[src/rtl/id_ex_stage_if.sv]
// ID/EX stage bus: decoder fields and regfile data into the stage, the registered EX bundle,
// the stall back to ID and the stall counter out of it.
interface id_ex_stage_if;
    logic        id_valid;
    logic [31:0] id_pc;
    logic [4:0]  rs1_addr;
    logic [4:0]  rs2_addr;
    logic [4:0]  rd_addr;
    logic        rd_wren;
    logic        branch;
    logic        jump;
    logic        op_a_sel;
    logic        op_b_sel;
    logic        mem_wren;
    logic        is_load;
    logic [3:0]  alu_op;
    logic [2:0]  br_op;
    logic [3:0]  ld_op;
    logic [31:0] imm;
    logic [31:0] rs1_data;
    logic [31:0] rs2_data;
    logic        flush;

    logic        id_stall;
    logic        ex_valid;
    logic [31:0] ex_pc;
    logic [31:0] ex_imm;
    logic [31:0] ex_rs1_data;
    logic [31:0] ex_rs2_data;
    logic [4:0]  ex_rd_addr;
    logic        ex_rd_wren;
    logic        ex_branch;
    logic        ex_jump;
    logic        ex_op_a_sel;
    logic        ex_op_b_sel;
    logic        ex_mem_wren;
    logic        ex_is_load;
    logic [3:0]  ex_alu_op;
    logic [2:0]  ex_br_op;
    logic [3:0]  ex_ld_op;
    logic [31:0] perf_stall_cnt;

    modport master (
        output id_valid, id_pc, rs1_addr, rs2_addr, rd_addr, rd_wren, branch, jump,
               op_a_sel, op_b_sel, mem_wren, is_load, alu_op, br_op, ld_op, imm,
               rs1_data, rs2_data, flush,
        input  id_stall, ex_valid, ex_pc, ex_imm, ex_rs1_data, ex_rs2_data, ex_rd_addr,
               ex_rd_wren, ex_branch, ex_jump, ex_op_a_sel, ex_op_b_sel, ex_mem_wren,
               ex_is_load, ex_alu_op, ex_br_op, ex_ld_op, perf_stall_cnt
    );

    modport slave (
        input  id_valid, id_pc, rs1_addr, rs2_addr, rd_addr, rd_wren, branch, jump,
               op_a_sel, op_b_sel, mem_wren, is_load, alu_op, br_op, ld_op, imm,
               rs1_data, rs2_data, flush,
        output id_stall, ex_valid, ex_pc, ex_imm, ex_rs1_data, ex_rs2_data, ex_rd_addr,
               ex_rd_wren, ex_branch, ex_jump, ex_op_a_sel, ex_op_b_sel, ex_mem_wren,
               ex_is_load, ex_alu_op, ex_br_op, ex_ld_op, perf_stall_cnt
    );
endinterface

[src/rtl/id_ex_stage.sv]
// ID/EX pipeline register for the non-forwarding RV32I pipeline, with the RAW hazard
// scoreboard that stalls ID until a producer's result is readable from the regfile.
module id_ex_stage #(
    parameter int unsigned HAZ_DEPTH = 3  // 3 without regfile write-through, 2 with it
) (
    input logic          clk,
    input logic          rst,
    id_ex_stage_if.slave bus
);
    typedef struct packed {
        logic       v;
        logic [4:0] rd;
    } sb_entry_t;

    typedef struct packed {
        logic [31:0] pc;
        logic [31:0] imm;
        logic [31:0] rs1_data;
        logic [31:0] rs2_data;
        logic [4:0]  rd_addr;
        logic        rd_wren;
        logic        branch;
        logic        jump;
        logic        op_a_sel;
        logic        op_b_sel;
        logic        mem_wren;
        logic        is_load;
        logic [3:0]  alu_op;
        logic [2:0]  br_op;
        logic [3:0]  ld_op;
    } ex_t;

    // Entry 0 tracks the instruction currently in EX; higher entries are older.
    sb_entry_t [HAZ_DEPTH-1:0] sb_q, sb_d;
    ex_t                       ex_q, ex_d;
    logic                      ex_valid_q, ex_valid_d;
    logic [31:0]               perf_stall_cnt_q, perf_stall_cnt_d;
    logic                      hazard;
    logic                      id_stall;
    logic                      issue;

    // RAW detect against every in-flight destination; x0 is never a dependency.
    always_comb begin
        logic match;
        match = 1'b0;
        for (int unsigned k = 0; k < HAZ_DEPTH; k++) begin
            if (sb_q[k].v) begin
                if ((bus.rs1_addr != 5'd0) && (sb_q[k].rd == bus.rs1_addr)) match = 1'b1;
                if ((bus.rs2_addr != 5'd0) && (sb_q[k].rd == bus.rs2_addr)) match = 1'b1;
            end
        end
        hazard   = bus.id_valid && match;
        id_stall = hazard && !bus.flush;
        issue    = bus.id_valid && !hazard && !bus.flush;
    end

    // Next EX bundle, scoreboard shift and saturating stall counter.
    always_comb begin
        ex_d       = '0;
        ex_valid_d = 1'b0;
        sb_d       = '0;
        if (issue) begin
            ex_valid_d    = 1'b1;
            ex_d.pc       = bus.id_pc;
            ex_d.imm      = bus.imm;
            ex_d.rs1_data = bus.rs1_data;
            ex_d.rs2_data = bus.rs2_data;
            ex_d.rd_addr  = bus.rd_addr;
            ex_d.rd_wren  = bus.rd_wren;
            ex_d.branch   = bus.branch;
            ex_d.jump     = bus.jump;
            ex_d.op_a_sel = bus.op_a_sel;
            ex_d.op_b_sel = bus.op_b_sel;
            ex_d.mem_wren = bus.mem_wren;
            ex_d.is_load  = bus.is_load;
            ex_d.alu_op   = bus.alu_op;
            ex_d.br_op    = bus.br_op;
            ex_d.ld_op    = bus.ld_op;
        end
        // Older entries keep moving even on flush: they precede the branch and complete.
        for (int unsigned k = 1; k < HAZ_DEPTH; k++) begin
            sb_d[k] = sb_q[k-1];
        end
        if (issue && bus.rd_wren && (bus.rd_addr != 5'd0)) begin
            sb_d[0].v  = 1'b1;
            sb_d[0].rd = bus.rd_addr;
        end
        perf_stall_cnt_d = perf_stall_cnt_q;
        if (id_stall && (perf_stall_cnt_q != 32'hFFFF_FFFF)) begin
            perf_stall_cnt_d = perf_stall_cnt_q + 32'd1;
        end
    end

    // State registers; reset clears everything asynchronously.
    always_ff @(posedge clk or posedge rst) begin
        if (rst) begin
            sb_q             <= '0;
            ex_q             <= '0;
            ex_valid_q       <= 1'b0;
            perf_stall_cnt_q <= '0;
        end else begin
            sb_q             <= sb_d;
            ex_q             <= ex_d;
            ex_valid_q       <= ex_valid_d;
            perf_stall_cnt_q <= perf_stall_cnt_d;
        end
    end

    assign bus.id_stall       = id_stall;
    assign bus.ex_valid       = ex_valid_q;
    assign bus.ex_pc          = ex_q.pc;
    assign bus.ex_imm         = ex_q.imm;
    assign bus.ex_rs1_data    = ex_q.rs1_data;
    assign bus.ex_rs2_data    = ex_q.rs2_data;
    assign bus.ex_rd_addr     = ex_q.rd_addr;
    assign bus.ex_rd_wren     = ex_q.rd_wren;
    assign bus.ex_branch      = ex_q.branch;
    assign bus.ex_jump        = ex_q.jump;
    assign bus.ex_op_a_sel    = ex_q.op_a_sel;
    assign bus.ex_op_b_sel    = ex_q.op_b_sel;
    assign bus.ex_mem_wren    = ex_q.mem_wren;
    assign bus.ex_is_load     = ex_q.is_load;
    assign bus.ex_alu_op      = ex_q.alu_op;
    assign bus.ex_br_op       = ex_q.br_op;
    assign bus.ex_ld_op       = ex_q.ld_op;
    assign bus.perf_stall_cnt = perf_stall_cnt_q;
endmodule

[src/flat_wrapper.sv]
// flat-port wrapper written by rule: the top's interface ports become plain ports
module id_ex_stage_flat 
#(
    parameter int unsigned HAZ_DEPTH = 3                                               
)
  (clk, rst, bus_id_valid, bus_id_pc, bus_rs1_addr, bus_rs2_addr, bus_rd_addr, bus_rd_wren, bus_branch, bus_jump, bus_op_a_sel, bus_op_b_sel, bus_mem_wren, bus_is_load, bus_alu_op, bus_br_op, bus_ld_op, bus_imm, bus_rs1_data, bus_rs2_data, bus_flush, bus_id_stall, bus_ex_valid, bus_ex_pc, bus_ex_imm, bus_ex_rs1_data, bus_ex_rs2_data, bus_ex_rd_addr, bus_ex_rd_wren, bus_ex_branch, bus_ex_jump, bus_ex_op_a_sel, bus_ex_op_b_sel, bus_ex_mem_wren, bus_ex_is_load, bus_ex_alu_op, bus_ex_br_op, bus_ex_ld_op, bus_perf_stall_cnt);
  id_ex_stage_if bus_i ();
  input logic clk;
  input logic rst;
  input wire logic [$bits(bus_i.id_valid)-1:0] bus_id_valid;
  input wire logic [$bits(bus_i.id_pc)-1:0] bus_id_pc;
  input wire logic [$bits(bus_i.rs1_addr)-1:0] bus_rs1_addr;
  input wire logic [$bits(bus_i.rs2_addr)-1:0] bus_rs2_addr;
  input wire logic [$bits(bus_i.rd_addr)-1:0] bus_rd_addr;
  input wire logic [$bits(bus_i.rd_wren)-1:0] bus_rd_wren;
  input wire logic [$bits(bus_i.branch)-1:0] bus_branch;
  input wire logic [$bits(bus_i.jump)-1:0] bus_jump;
  input wire logic [$bits(bus_i.op_a_sel)-1:0] bus_op_a_sel;
  input wire logic [$bits(bus_i.op_b_sel)-1:0] bus_op_b_sel;
  input wire logic [$bits(bus_i.mem_wren)-1:0] bus_mem_wren;
  input wire logic [$bits(bus_i.is_load)-1:0] bus_is_load;
  input wire logic [$bits(bus_i.alu_op)-1:0] bus_alu_op;
  input wire logic [$bits(bus_i.br_op)-1:0] bus_br_op;
  input wire logic [$bits(bus_i.ld_op)-1:0] bus_ld_op;
  input wire logic [$bits(bus_i.imm)-1:0] bus_imm;
  input wire logic [$bits(bus_i.rs1_data)-1:0] bus_rs1_data;
  input wire logic [$bits(bus_i.rs2_data)-1:0] bus_rs2_data;
  input wire logic [$bits(bus_i.flush)-1:0] bus_flush;
  output wire logic [$bits(bus_i.id_stall)-1:0] bus_id_stall;
  output wire logic [$bits(bus_i.ex_valid)-1:0] bus_ex_valid;
  output wire logic [$bits(bus_i.ex_pc)-1:0] bus_ex_pc;
  output wire logic [$bits(bus_i.ex_imm)-1:0] bus_ex_imm;
  output wire logic [$bits(bus_i.ex_rs1_data)-1:0] bus_ex_rs1_data;
  output wire logic [$bits(bus_i.ex_rs2_data)-1:0] bus_ex_rs2_data;
  output wire logic [$bits(bus_i.ex_rd_addr)-1:0] bus_ex_rd_addr;
  output wire logic [$bits(bus_i.ex_rd_wren)-1:0] bus_ex_rd_wren;
  output wire logic [$bits(bus_i.ex_branch)-1:0] bus_ex_branch;
  output wire logic [$bits(bus_i.ex_jump)-1:0] bus_ex_jump;
  output wire logic [$bits(bus_i.ex_op_a_sel)-1:0] bus_ex_op_a_sel;
  output wire logic [$bits(bus_i.ex_op_b_sel)-1:0] bus_ex_op_b_sel;
  output wire logic [$bits(bus_i.ex_mem_wren)-1:0] bus_ex_mem_wren;
  output wire logic [$bits(bus_i.ex_is_load)-1:0] bus_ex_is_load;
  output wire logic [$bits(bus_i.ex_alu_op)-1:0] bus_ex_alu_op;
  output wire logic [$bits(bus_i.ex_br_op)-1:0] bus_ex_br_op;
  output wire logic [$bits(bus_i.ex_ld_op)-1:0] bus_ex_ld_op;
  output wire logic [$bits(bus_i.perf_stall_cnt)-1:0] bus_perf_stall_cnt;
  assign bus_i.id_valid = bus_id_valid;
  assign bus_i.id_pc = bus_id_pc;
  assign bus_i.rs1_addr = bus_rs1_addr;
  assign bus_i.rs2_addr = bus_rs2_addr;
  assign bus_i.rd_addr = bus_rd_addr;
  assign bus_i.rd_wren = bus_rd_wren;
  assign bus_i.branch = bus_branch;
  assign bus_i.jump = bus_jump;
  assign bus_i.op_a_sel = bus_op_a_sel;
  assign bus_i.op_b_sel = bus_op_b_sel;
  assign bus_i.mem_wren = bus_mem_wren;
  assign bus_i.is_load = bus_is_load;
  assign bus_i.alu_op = bus_alu_op;
  assign bus_i.br_op = bus_br_op;
  assign bus_i.ld_op = bus_ld_op;
  assign bus_i.imm = bus_imm;
  assign bus_i.rs1_data = bus_rs1_data;
  assign bus_i.rs2_data = bus_rs2_data;
  assign bus_i.flush = bus_flush;
  assign bus_id_stall = bus_i.id_stall;
  assign bus_ex_valid = bus_i.ex_valid;
  assign bus_ex_pc = bus_i.ex_pc;
  assign bus_ex_imm = bus_i.ex_imm;
  assign bus_ex_rs1_data = bus_i.ex_rs1_data;
  assign bus_ex_rs2_data = bus_i.ex_rs2_data;
  assign bus_ex_rd_addr = bus_i.ex_rd_addr;
  assign bus_ex_rd_wren = bus_i.ex_rd_wren;
  assign bus_ex_branch = bus_i.ex_branch;
  assign bus_ex_jump = bus_i.ex_jump;
  assign bus_ex_op_a_sel = bus_i.ex_op_a_sel;
  assign bus_ex_op_b_sel = bus_i.ex_op_b_sel;
  assign bus_ex_mem_wren = bus_i.ex_mem_wren;
  assign bus_ex_is_load = bus_i.ex_is_load;
  assign bus_ex_alu_op = bus_i.ex_alu_op;
  assign bus_ex_br_op = bus_i.ex_br_op;
  assign bus_ex_ld_op = bus_i.ex_ld_op;
  assign bus_perf_stall_cnt = bus_i.perf_stall_cnt;
  id_ex_stage #(.HAZ_DEPTH(HAZ_DEPTH)) u_core (.clk(clk), .rst(rst), .bus(bus_i));
endmodule
[config.mk]
export PLATFORM = ihp-sg13g2
export DESIGN_NAME = id_ex_stage_flat
export DESIGN_NICKNAME = d
export VERILOG_FILES = /design/src/rtl/id_ex_stage_if.sv /design/src/rtl/id_ex_stage.sv /design/src/flat_wrapper.sv
export SDC_FILE = /design/constraint.sdc
export NUM_CORES = 1
export LEC_CHECK = 0
export ABC_AREA = 1
export BUFFER_PORTS_ARGS = -buffer_cell sg13g2_buf_1
export CELL_PAD_IN_SITES_DETAIL_PLACEMENT = 1
export CELL_PAD_IN_SITES_GLOBAL_PLACEMENT = 2
export CORE_ASPECT_RATIO = 2
export CORE_MARGIN = 20
export CORE_UTILIZATION = 34
export CTS_BUF_LIST = sg13g2_buf_8 sg13g2_buf_16
export CTS_CLUSTER_DIAMETER = 200
export DETAILED_ROUTE_END_ITERATION = 8
export PLACE_DENSITY = 0.92
export SYNTH_ARGS = -nofsm -noshare
export SYNTH_HDL_FRONTEND = slang
export SYNTH_SLANG_ARGS = --single-unit
[constraint.sdc]
create_clock -name clk -period 11.97 [get_ports clk]
set_input_delay 1.197 -clock clk [delete_from_list [all_inputs] [get_ports clk]]
set_output_delay 1.197 -clock clk [all_outputs]
set_load 0.01 [all_outputs]
== Yosys cells after proc, flatten, opt, wreduce, memory -nomap -nowiden ==
Index checks and enable logic that the tools add are counted.
Word-level totals
  bits in registers: 202
  bits in latches: 0
  memory bits (writable): 0
  memory bits (read-only): 0
  input bits: 165
  output and inout bits: 185
  logic and storage cells: 61
  memories: 0
Operators by class
  $add $sub $neg: 1
  multiply operators: 0
  div/mod/pow operators: 0
  order comparisons: 0
  eq/ne operators: 7
  shift operators: 0
  mux-type cells: 12
  bitwise gates (word level): 0
  reductions and logical operators: 18
Operator list (count)
  151-bit two-way mux: 1
  32-bit by 1-bit adder with 32-bit output, second input constant: 1
  32-bit != test, second input constant: 1
  5-bit equality test: 6
  5-bit nonzero test: 3
  1-bit logical AND: 13
  1-bit two-way mux: 10
  6-bit two-way mux: 1
  1-bit zero test: 2

== Logic depth before layout (Yosys ltp) ==
Gate-level depths: netlist (run 1).
  word-level depth: 18
  gate-level depth with buffers: 14

== Worst setup path before layout (run 1) ==
Ideal clock, no wire load.
  kind: input -> output
  start point: input port bus_rs1_addr[3]
  end point: output port bus_id_stall
  arrival: 2.129 ns
  slack: 8.644 ns
  cell stages on the path: 10
  buffers on the path: 1
  cell sequence: or2_1 nor4_1 nor3_1 nand4_1 nand2_1 nand2_1 nand3_1 nand2_1 inv_1 buf_1
Between the ends
  cells in the longest elaborated chain, start to end: 13
  elaborated cells between the ends (all ways): 18
  classes of those cells: 3 x eq/ne; 9 x mux; 6 x reduce/logical
RTL lines
  from (decl): line flat_wrapper.sv:12  | input wire logic [$bits(bus_i.rs1_addr)-1:0] bus_rs1_addr;
  5-bit equality test or 5-bit nonzero test (tied branches): line id_ex_stage.sv:48  | if ((bus.rs1_addr != 5'd0) && (sb_q[k].rd == bus.rs1_addr)) match = 1'b1;
  1-bit logical AND: line id_ex_stage.sv:48
  1-bit two-way mux: line id_ex_stage.sv:48
  1-bit two-way mux: line id_ex_stage.sv:49  | if ((bus.rs2_addr != 5'd0) && (sb_q[k].rd == bus.rs2_addr)) match = 1'b1;
  1-bit two-way mux: line id_ex_stage.sv:47  | if (sb_q[k].v) begin
  1-bit two-way mux: line id_ex_stage.sv:48
  1-bit two-way mux: line id_ex_stage.sv:49
  1-bit two-way mux: line id_ex_stage.sv:47
  1-bit two-way mux: line id_ex_stage.sv:48
  1-bit two-way mux: line id_ex_stage.sv:49
  1-bit two-way mux *: line id_ex_stage.sv:47
  1-bit logical AND *: line id_ex_stage.sv:52  | hazard = bus.id_valid && match;
  1-bit logical AND *: line id_ex_stage.sv:53  | id_stall = hazard && !bus.flush;
  to (decl): line flat_wrapper.sv:29  | output wire logic [$bits(bus_i.id_stall)-1:0] bus_id_stall;
Every way passes the cells marked *; elsewhere a longest branch is shown, timed or not.

== Worst setup path after layout (run 1) ==
Ends and elaborated chain as after synthesis.

==> results of run 1 <==
## kinds of logic (layout without fill, tap and decap cells)
family          count (synthesis)  count (layout)  share of synthesized area (%)
buf+inv                        58             482                           3.02
xor+xnor                       52              52                           5.44
simple gates                  311             311                           19.5
compound gates                 11              11                          0.719
flops                         202             202                           71.3
## worst max-delay path, stage by stage
cell	delay (ns)
buf_1	0.11
or2_1	0.13
nor4_1	0.25
nor3_1	0.13
nand4_1	0.08
nand2_1	0.06
nand2_1	0.04
nand3_1	0.14
nand2_1	0.18
inv_1	0.18
buf_1	0.13
## per-stage QoR
| step | cell area [sq um] | utilization [%] | hold WS, ns |
|---|---|---|---|
| 2_1_floorplan | 13900 | - | 0.193 |
| 3_3_place_gp | 16700 | 41.8 | 0.209 |
| 3_5_place_dp | 16700 | 41.8 | 0.208 |
| 4_1_cts | 18200 | 45.6 | 0.214 |
| 5_1_grt | 18200 | 45.6 | 0.217 |
| 6_report | 18200 | 45.6 | 0.210 |
## cell type report
type | instances | area, sq um
fill | 2660 | 21700
sequential | 202 | 9900
multi-input combinational | 374 | 3570
timing repair buffer | 414 | 3000
clock buffer | 34 | 1540
inverter | 34 | 185
## state kept, by name, summed over array words and instances (netlist names), 3 cells and up
register,flops
u_core.bus.ex_rs2_data,32
u_core.bus.ex_rs1_data,32
u_core.bus.ex_ld_op,4
u_core.bus.ex_rd_addr,5
u_core.bus.perf_stall_cnt,32
u_core.sb_q,6
u_core.bus.ex_alu_op,4
u_core.bus.ex_pc,32
u_core.bus.ex_br_op,3
u_core.sb_d,12
u_core.bus.ex_imm,32
## placed cells by master, fill, tap and decap left out
| master | Yosys | layout |
|---|---|---|
| buf_1 | 18 | 414 |
| dfrbpq_1 | 202 | 202 |
| nor2b_1 | 150 | 150 |
| nand2_1 | 71 | 71 |
| inv_1 | 34 | 34 |
| nand3_1 | 34 | 34 |
| buf_16 | 0 | 34 |
| xnor2_1 | 33 | 33 |
| nor2_1 | 22 | 22 |
| xor2_1 | 19 | 19 |
| nor3_1 | 12 | 12 |
| nand4_1 | 11 | 11 |
| a21oi_1 | 9 | 9 |
| nor3_2 | 4 | 4 |
| nor4_1 | 2 | 2 |
| o21ai_1 | 2 | 2 |
| nand2_2 | 2 | 2 |
| or2_1 | 1 | 1 |
| and2_1 | 1 | 1 |
| nand3b_1 | 1 | 1 |
## power groups by stage
stage | clock network, W | logic, W | registers, W
after floorplan | 0 | 0.0000286 | 0.000966
after global placement | 0 | 0.0000701 | 0.000953
after detailed placement | 0 | 0.0000717 | 0.000954
after CTS | 0.000614 | 0.0000720 | 0.000947
after global routing | 0.000635 | 0.0000779 | 0.000947
final | 0.000608 | 0.0000702 | 0.000946
## path summary, 6_finish.rpt
path	to	slack, ns	cells past startpoint
worst max-delay path	bus_id_stall	8.15	11
worst min-delay path	u_core.sb_d[17]	0.21	0
worst max register to register	u_core.bus.perf_stall_cnt[2]	8.66	14
worst min register to register	u_core.sb_d[17]	0.21	0
max in group asynchronous	u_core.bus.ex_rs2_data[12]	9.48	7
min in group asynchronous	u_core.bus.ex_pc[15]	1.33	2
## metal layers
layer   routed length, um  track usage (%)  vias to the layer above  part of all wire (%)
Metal4                223                0                        0                  0.61
Metal3              16000             12.2                       38                    44
Metal1                  -                -                     3008                     -
Metal2              20200             21.1                     2489                    55
Metal5                  0                0                        -                     0
==> flow_summary.yaml, run 1 <==
placed_design:
  detailedPlacementHpwl_um: 31300
  finalWeightedCongestion: 0.635
  pre_cts_slack_ns: 8.11
  dpl.cell_count: 1024
  port-buffer-count: 349
setup_path:
  crit_path_max_fanout: 7
  critical_path.startpoint_type: "input pin"
  timing.critical_path.arrival_ns: 2.63
  critical_path.endpoint_type: "primary output"
  worst-setup-path-type: "input pin to primary output"
  r2r-start: "u_core.bus.perf_stall_cnt[1]"
  critical_path_start: "bus_rs1_addr[3]"
  crit_required_ns: 10.77
die:
  die_width_um: 183
  pin_count: 350
  die_area_sq_mm: 0.0596
  initial_core_utilization_pct: 34.8
  placement_rows: 74
  tap-cell-count: 0
  coreArea_sq_mm: 0.0399
  die_height_um: 326
clock_network:
  clock_tree_buffer_depth: 3
  cts_inserted_buffers: 31
  worst_setup_hold_path_clk_slew_ns: 0.03
  cts_setup_buffers: 0
  post_cts.resized_instances: 0
  worstSkewPairLatency_ns: 0.24
  h-tree-depth: 2
  clock-sinks: 202
  cts_root_buffer: "buf_16"
  tritoncts: "done"
  post_cts_hold_buffer_count: 0
timing:
  max_clock_freq_ghz: 0.261
  report.final.hold_viol_count: 0
  slew-limit-headroom_pct: 77.4
  slew_viol_final: 0
  slew_at_the_pin_with_the_worst_max_slew_slack_ns: 0.566
  number_of_max_fanout_violations_in_the_final_report: 0
  rsz0062_at_grt: "no"
  final-setup-viol-count: 0
  final_min_period_over_clock_period_pct: 32.0
  final_worst_setup_slack_ns: 8.15
  final.setup_skew_ns: 0.00492
  finalWorstPathRequiredPeriod_ns: 3.82
  timing.setup.tns_ns: 0
global_route:
  grt_max_degree: 9
  grt_remaining_overflow: 0
  grt_pass1_vias: 5904
  grtUsageTotal_pct: 8.08
  antenna_found_initial: 0
  grt_pass1_wl_um: 51800
pwr:
  design_power_total_w: 0.00162
  power.static_leakage_nw: 1370
  share_comb_of_total_power_pct: 4.3
  switching_fraction_pct: 14.6
  power.switching_w: 0.000237
  power.density_mw_per_mm2: 89.3
  vdd_drop_max_v: 0.000965
  reg_power_share_pct: 58.3
  internal_power_w: 0.00139
  power.clock.fraction_pct: 37.4
yosys:
  share_of_yosys_cell_area_claimed_by_the_top_area_cell_type_pct: 71.3
  synth.yosys.seq_area_share_pct: 71.3
  synth.distinct_cells: 22
  yosysWarnings: 1
  cell_count_after_synthesis: 634
  netlist.top_cell.by_area: "dfrbpq_1"
  yosys-top-cells-count: "202 x dfrbpq_1, 150 x nor2b_1, 71 x nand2_1"
  yosys_register_bits: 202
  synth_area_leaders: "dfrbpq_1 71%, nor2b_1 9.8%, nand2_1 3.7%"
  syn-num-nets: 799
  syn_avg_cell_area_sq_um: 21.9
  yosysMostFrequentCell: "dfrbpq_1"
  synthesis.area_sq_mm: 0.0139
  postSynth.topFlopCell: "dfrbpq_1"
finish:
  area.growth.synth_to_final_pct: 31.1
  layoutNonFillerInstCount: 1058
  final_net_count: 1222
  layout-drive-gt1-share_pct: 3.78
  diodes: 0
detailed_routing:
  drt_iter0_markers: 196
  detail_route.drc_violations: 0
  viasPerCell: 5.23
  drtPass1Iterations: 4
  wl_um: 36400
  avgRoutedWirePerCell_um: 34.4
  via_count_of_the_routed_design: 5535
  antenna_left: 0
flow_run:
  number_of_maximum_capacitance_violations: 0
hold_path:
  worst_min_path_class: "register to register"
  hold_path.startpoint: "u_core.sb_d[11]"
outcome:
  outcome: "finished clean"
No activity file was read; power rests on OpenSTA's default activity.
==> inputs of run 2 (changes only) <==
ABC_AREA = 0   (was 1)
CORE_UTILIZATION = 29   (was 34)
PLACE_DENSITY = 0.83   (was 0.92)
clock period = 3.1 ns   (was 11.97 ns; I/O delays follow)
==> flow_summary.yaml, run 2 <==
pwr:
  internal_power_w: 0.00534
  vdd_drop_max_v: 0.00313
  share_comb_of_total_power_pct: 4.0
  power.switching_w: 0.000932
  power.static_leakage_nw: 1810
  power.clock.fraction_pct: 37.7
  switching_fraction_pct: 14.9
  reg_power_share_pct: 58.3
  power.density_mw_per_mm2: 352
die:
  coreArea_sq_mm: 0.0463
  initial_core_utilization_pct: 29.6
  pin_count: 350
  tap-cell-count: 0
  die_area_sq_mm: 0.0672
  die_height_um: 347
  die_width_um: 194
  placement_rows: 80
finish:
  final_net_count: 1136
  layout.cells.most_common: "buf_1"
  diodes: 0
  filler_cell_count: 3149
  layout.area.seq_sq_mm: 0.00990
  layout-drive-gt1-share_pct: 4.32
  most-common-layout-cells: "411 x buf_1, 202 x dfrbpq_1, 169 x and2_1"
  final_area_sq_mm: 0.0178
  area.growth.synth_to_final_pct: 30.0
  multi_input_area_sq_mm: 0.00331
detailed_routing:
  detail_route.drc_violations: 0
  wl_um: 35700
  drt_iter0_markers: 203
  antenna_left: 0
  viasPerCell: 5.28
  drtPass1Iterations: 4
  via_count_of_the_routed_design: 5129
  avgRoutedWirePerCell_um: 36.8
timing:
  number_of_max_fanout_violations_in_the_final_report: 0
  final_min_period_over_clock_period_pct: 63.5
  slew-limit-headroom_pct: 83.5
  slew_viol_final: 0
  final.setup_skew_ns: 0.00563
  rsz0062_at_grt: "no"
  final-setup-viol-count: 0
  max_clock_freq_ghz: 0.508
  slew_at_the_pin_with_the_worst_max_slew_slack_ns: 0.413
  finalWorstPathRequiredPeriod_ns: 1.97
  report.final.hold_viol_count: 0
  timing.setup.tns_ns: 0
global_route:
  grt_pass1_wl_um: 50200
  antenna_found_initial: 0
  grt_max_degree: 9
  grtUsageTotal_pct: 6.98
  grt_remaining_overflow: 0
  grt_pass1_vias: 5623
setup_path:
  crit_path_max_incr_delay_ns: 0.30
  timing.critical_path.cells: "buf_1, nor4_1, a221oi_1, a22oi_1, nand2b_1, and4_1, buf_1, buf_1, buf_1, and2_1"
  crit_path_max_fanout: 8
  timing.critical_path.arrival_ns: 2.09
  crit_path_top_delay_cell: "and4_1"
  crit_required_ns: 3.23
  critical_path.startpoint_type: "input pin"
  total_buffers_and_inverters_traversed_by_the_critical_path: 4
  critical_path_s_top_delay_family: "simple AND/OR/NAND/NOR gates"
  critical_path.endpoint_type: "register"
  worst-setup-path-type: "input pin to register"
  path_common_cell: "buf_1"
flow_run:
  number_of_maximum_capacitance_violations: 0
yosys:
  share_of_yosys_cell_area_claimed_by_the_top_area_cell_type_pct: 72.3
  yosys-top-cells-count: "202 x dfrbpq_1, 169 x and2_1, 29 x xnor2_1"
  synth_xor_area_share_pct: 5.62
  post_synth_and_or_nand_nor_area_fraction_pct: 17.4
  synth_mux_area_share_pct: 0.133
  syn_avg_cell_area_sq_um: 24.8
  yosysMostFrequentCell: "dfrbpq_1"
  largest_family_of_logic_cells_by_synthesized_area: "simple AND/OR/NAND/NOR gates"
  synth.yosys.seq_area_share_pct: 72.3
  netlist.top_cell.by_area: "dfrbpq_1"
  cell_count_after_synthesis: 551
  yosys_register_bits: 202
  yosysWarnings: 1
  syn-num-nets: 716
  postSynth.topFlopCell: "dfrbpq_1"
  synth_compound_area_share_pct: 1.03
  synth_area_leaders: "dfrbpq_1 72%, and2_1 11%, xnor2_1 3.1%"
  synthesis.area_sq_mm: 0.0137
  synth.distinct_cells: 30
clock_network:
  clock-sinks: 202
  tritoncts: "done"
  cts_root_buffer: "buf_16"
  post_cts_hold_buffer_count: 0
  worstSkewPairLatency_ns: 0.25
  cts_setup_buffers: 0
  clock_tree_buffer_depth: 3
  cts_inserted_buffers: 31
  post_cts.resized_instances: 0
  h-tree-depth: 2
  worst_setup_hold_path_clk_slew_ns: 0.02
placed_design:
  detailedPlacementHpwl_um: 30600
  port-buffer-count: 349
  finalWeightedCongestion: 0.620
  placed_area_sq_mm: 0.0163
hold_path:
  worst_min_path_class: "input pin to register"
outcome:
  outcome: "finished clean"
## run 2: cell types whose count changed after synthesis, sizes merged, moves of 21 or more
cell,change
nand2,-62
inv,-28
nor2,-21
and2,+168
nor2b,-147
nand3,-23
## run 2: area by class of cell
cell class                      instances  area share, %
Multi-Input combinational cell        316           18.6
Sequential cell                       202           55.6
Clock buffer                           34           8.67
Timing Repair Buffer                  414           16.9
Inverter                                6          0.194
## run 2: power by group through the flow
stage	sequential, W	combinational [W]	clock, W
3_3_place_gp	0.00368	0.000256	0
6_report	0.00366	0.000254	0.00236
5_1_grt	0.00366	0.000285	0.00249
4_1_cts	0.00366	0.000263	0.00240
3_5_place_dp	0.00368	0.000262	0
2_1_floorplan	0.00371	0.000106	0
## run 2: cells by family after synthesis
| logic type | after synthesis |
|---|---|
| XOR/XNOR | 53 |
| flip-flops | 202 |
| AND/OR/NAND/NOR | 251 |
| AO/OA/AOI/OAI | 11 |
| buffers and inverters | 33 |
| multiplexers | 1 |
## run 2: final timing paths
| path | from | endpoint | slack [ns] | cells past startpoint |
|---|---|---|---|---|
| setup / recovery | bus_rs2_addr[2] | u_core.bus.ex_rs1_data[30] | 1.13 | 10 |
| hold / removal | bus_imm[19] | u_core.bus.ex_imm[19] | 0.20 | 2 |
| setup reg to reg | u_core.bus.perf_stall_cnt[16] | u_core.bus.perf_stall_cnt[7] | 1.30 | 8 |
| hold reg to reg | u_core.sb_d[11] | u_core.sb_d[17] | 0.22 | 0 |
| max in group asynchronous | rst | u_core.bus.ex_pc[26] | 1.85 | 6 |
| min in group asynchronous | rst | u_core.bus.ex_rs1_data[23] | 0.49 | 3 |
## run 2: per-stage QoR
step	hold slack (ns)	cells	setup WS (ns)	total power (W)	utilization [%]
global placement	0.220	938	0.977	0.00394	35.1
CTS	0.162	972	1.12	0.00632	38.4
floorplan	0.203	551	0.844	0.00382	-
detailed placement	0.220	938	0.834	0.00395	35.1
finish	0.204	972	1.13	0.00627	38.4
global route	0.160	972	0.950	0.00643	38.4
## run 2: worst register-to-register path, stage by stage (launching register included)
cell and delay, ns:
dfrbpq_1 0.23, and4_2 0.24, nand4_1 0.20, nor2_2 0.15, nand4_1 0.20, or4_1 0.29, buf_1 0.17, nand4_1 0.09
xnor2_1 0.10
## run 2: per-layer routing
layer | routed length, um | part of all wire [%] | track usage, %
Metal2 | 18700 | 52 | 17.1
Metal4 | 356 | 1.0 | 0.0838
Metal5 | 0 | 0 | 0
Metal3 | 16700 | 47 | 11.2
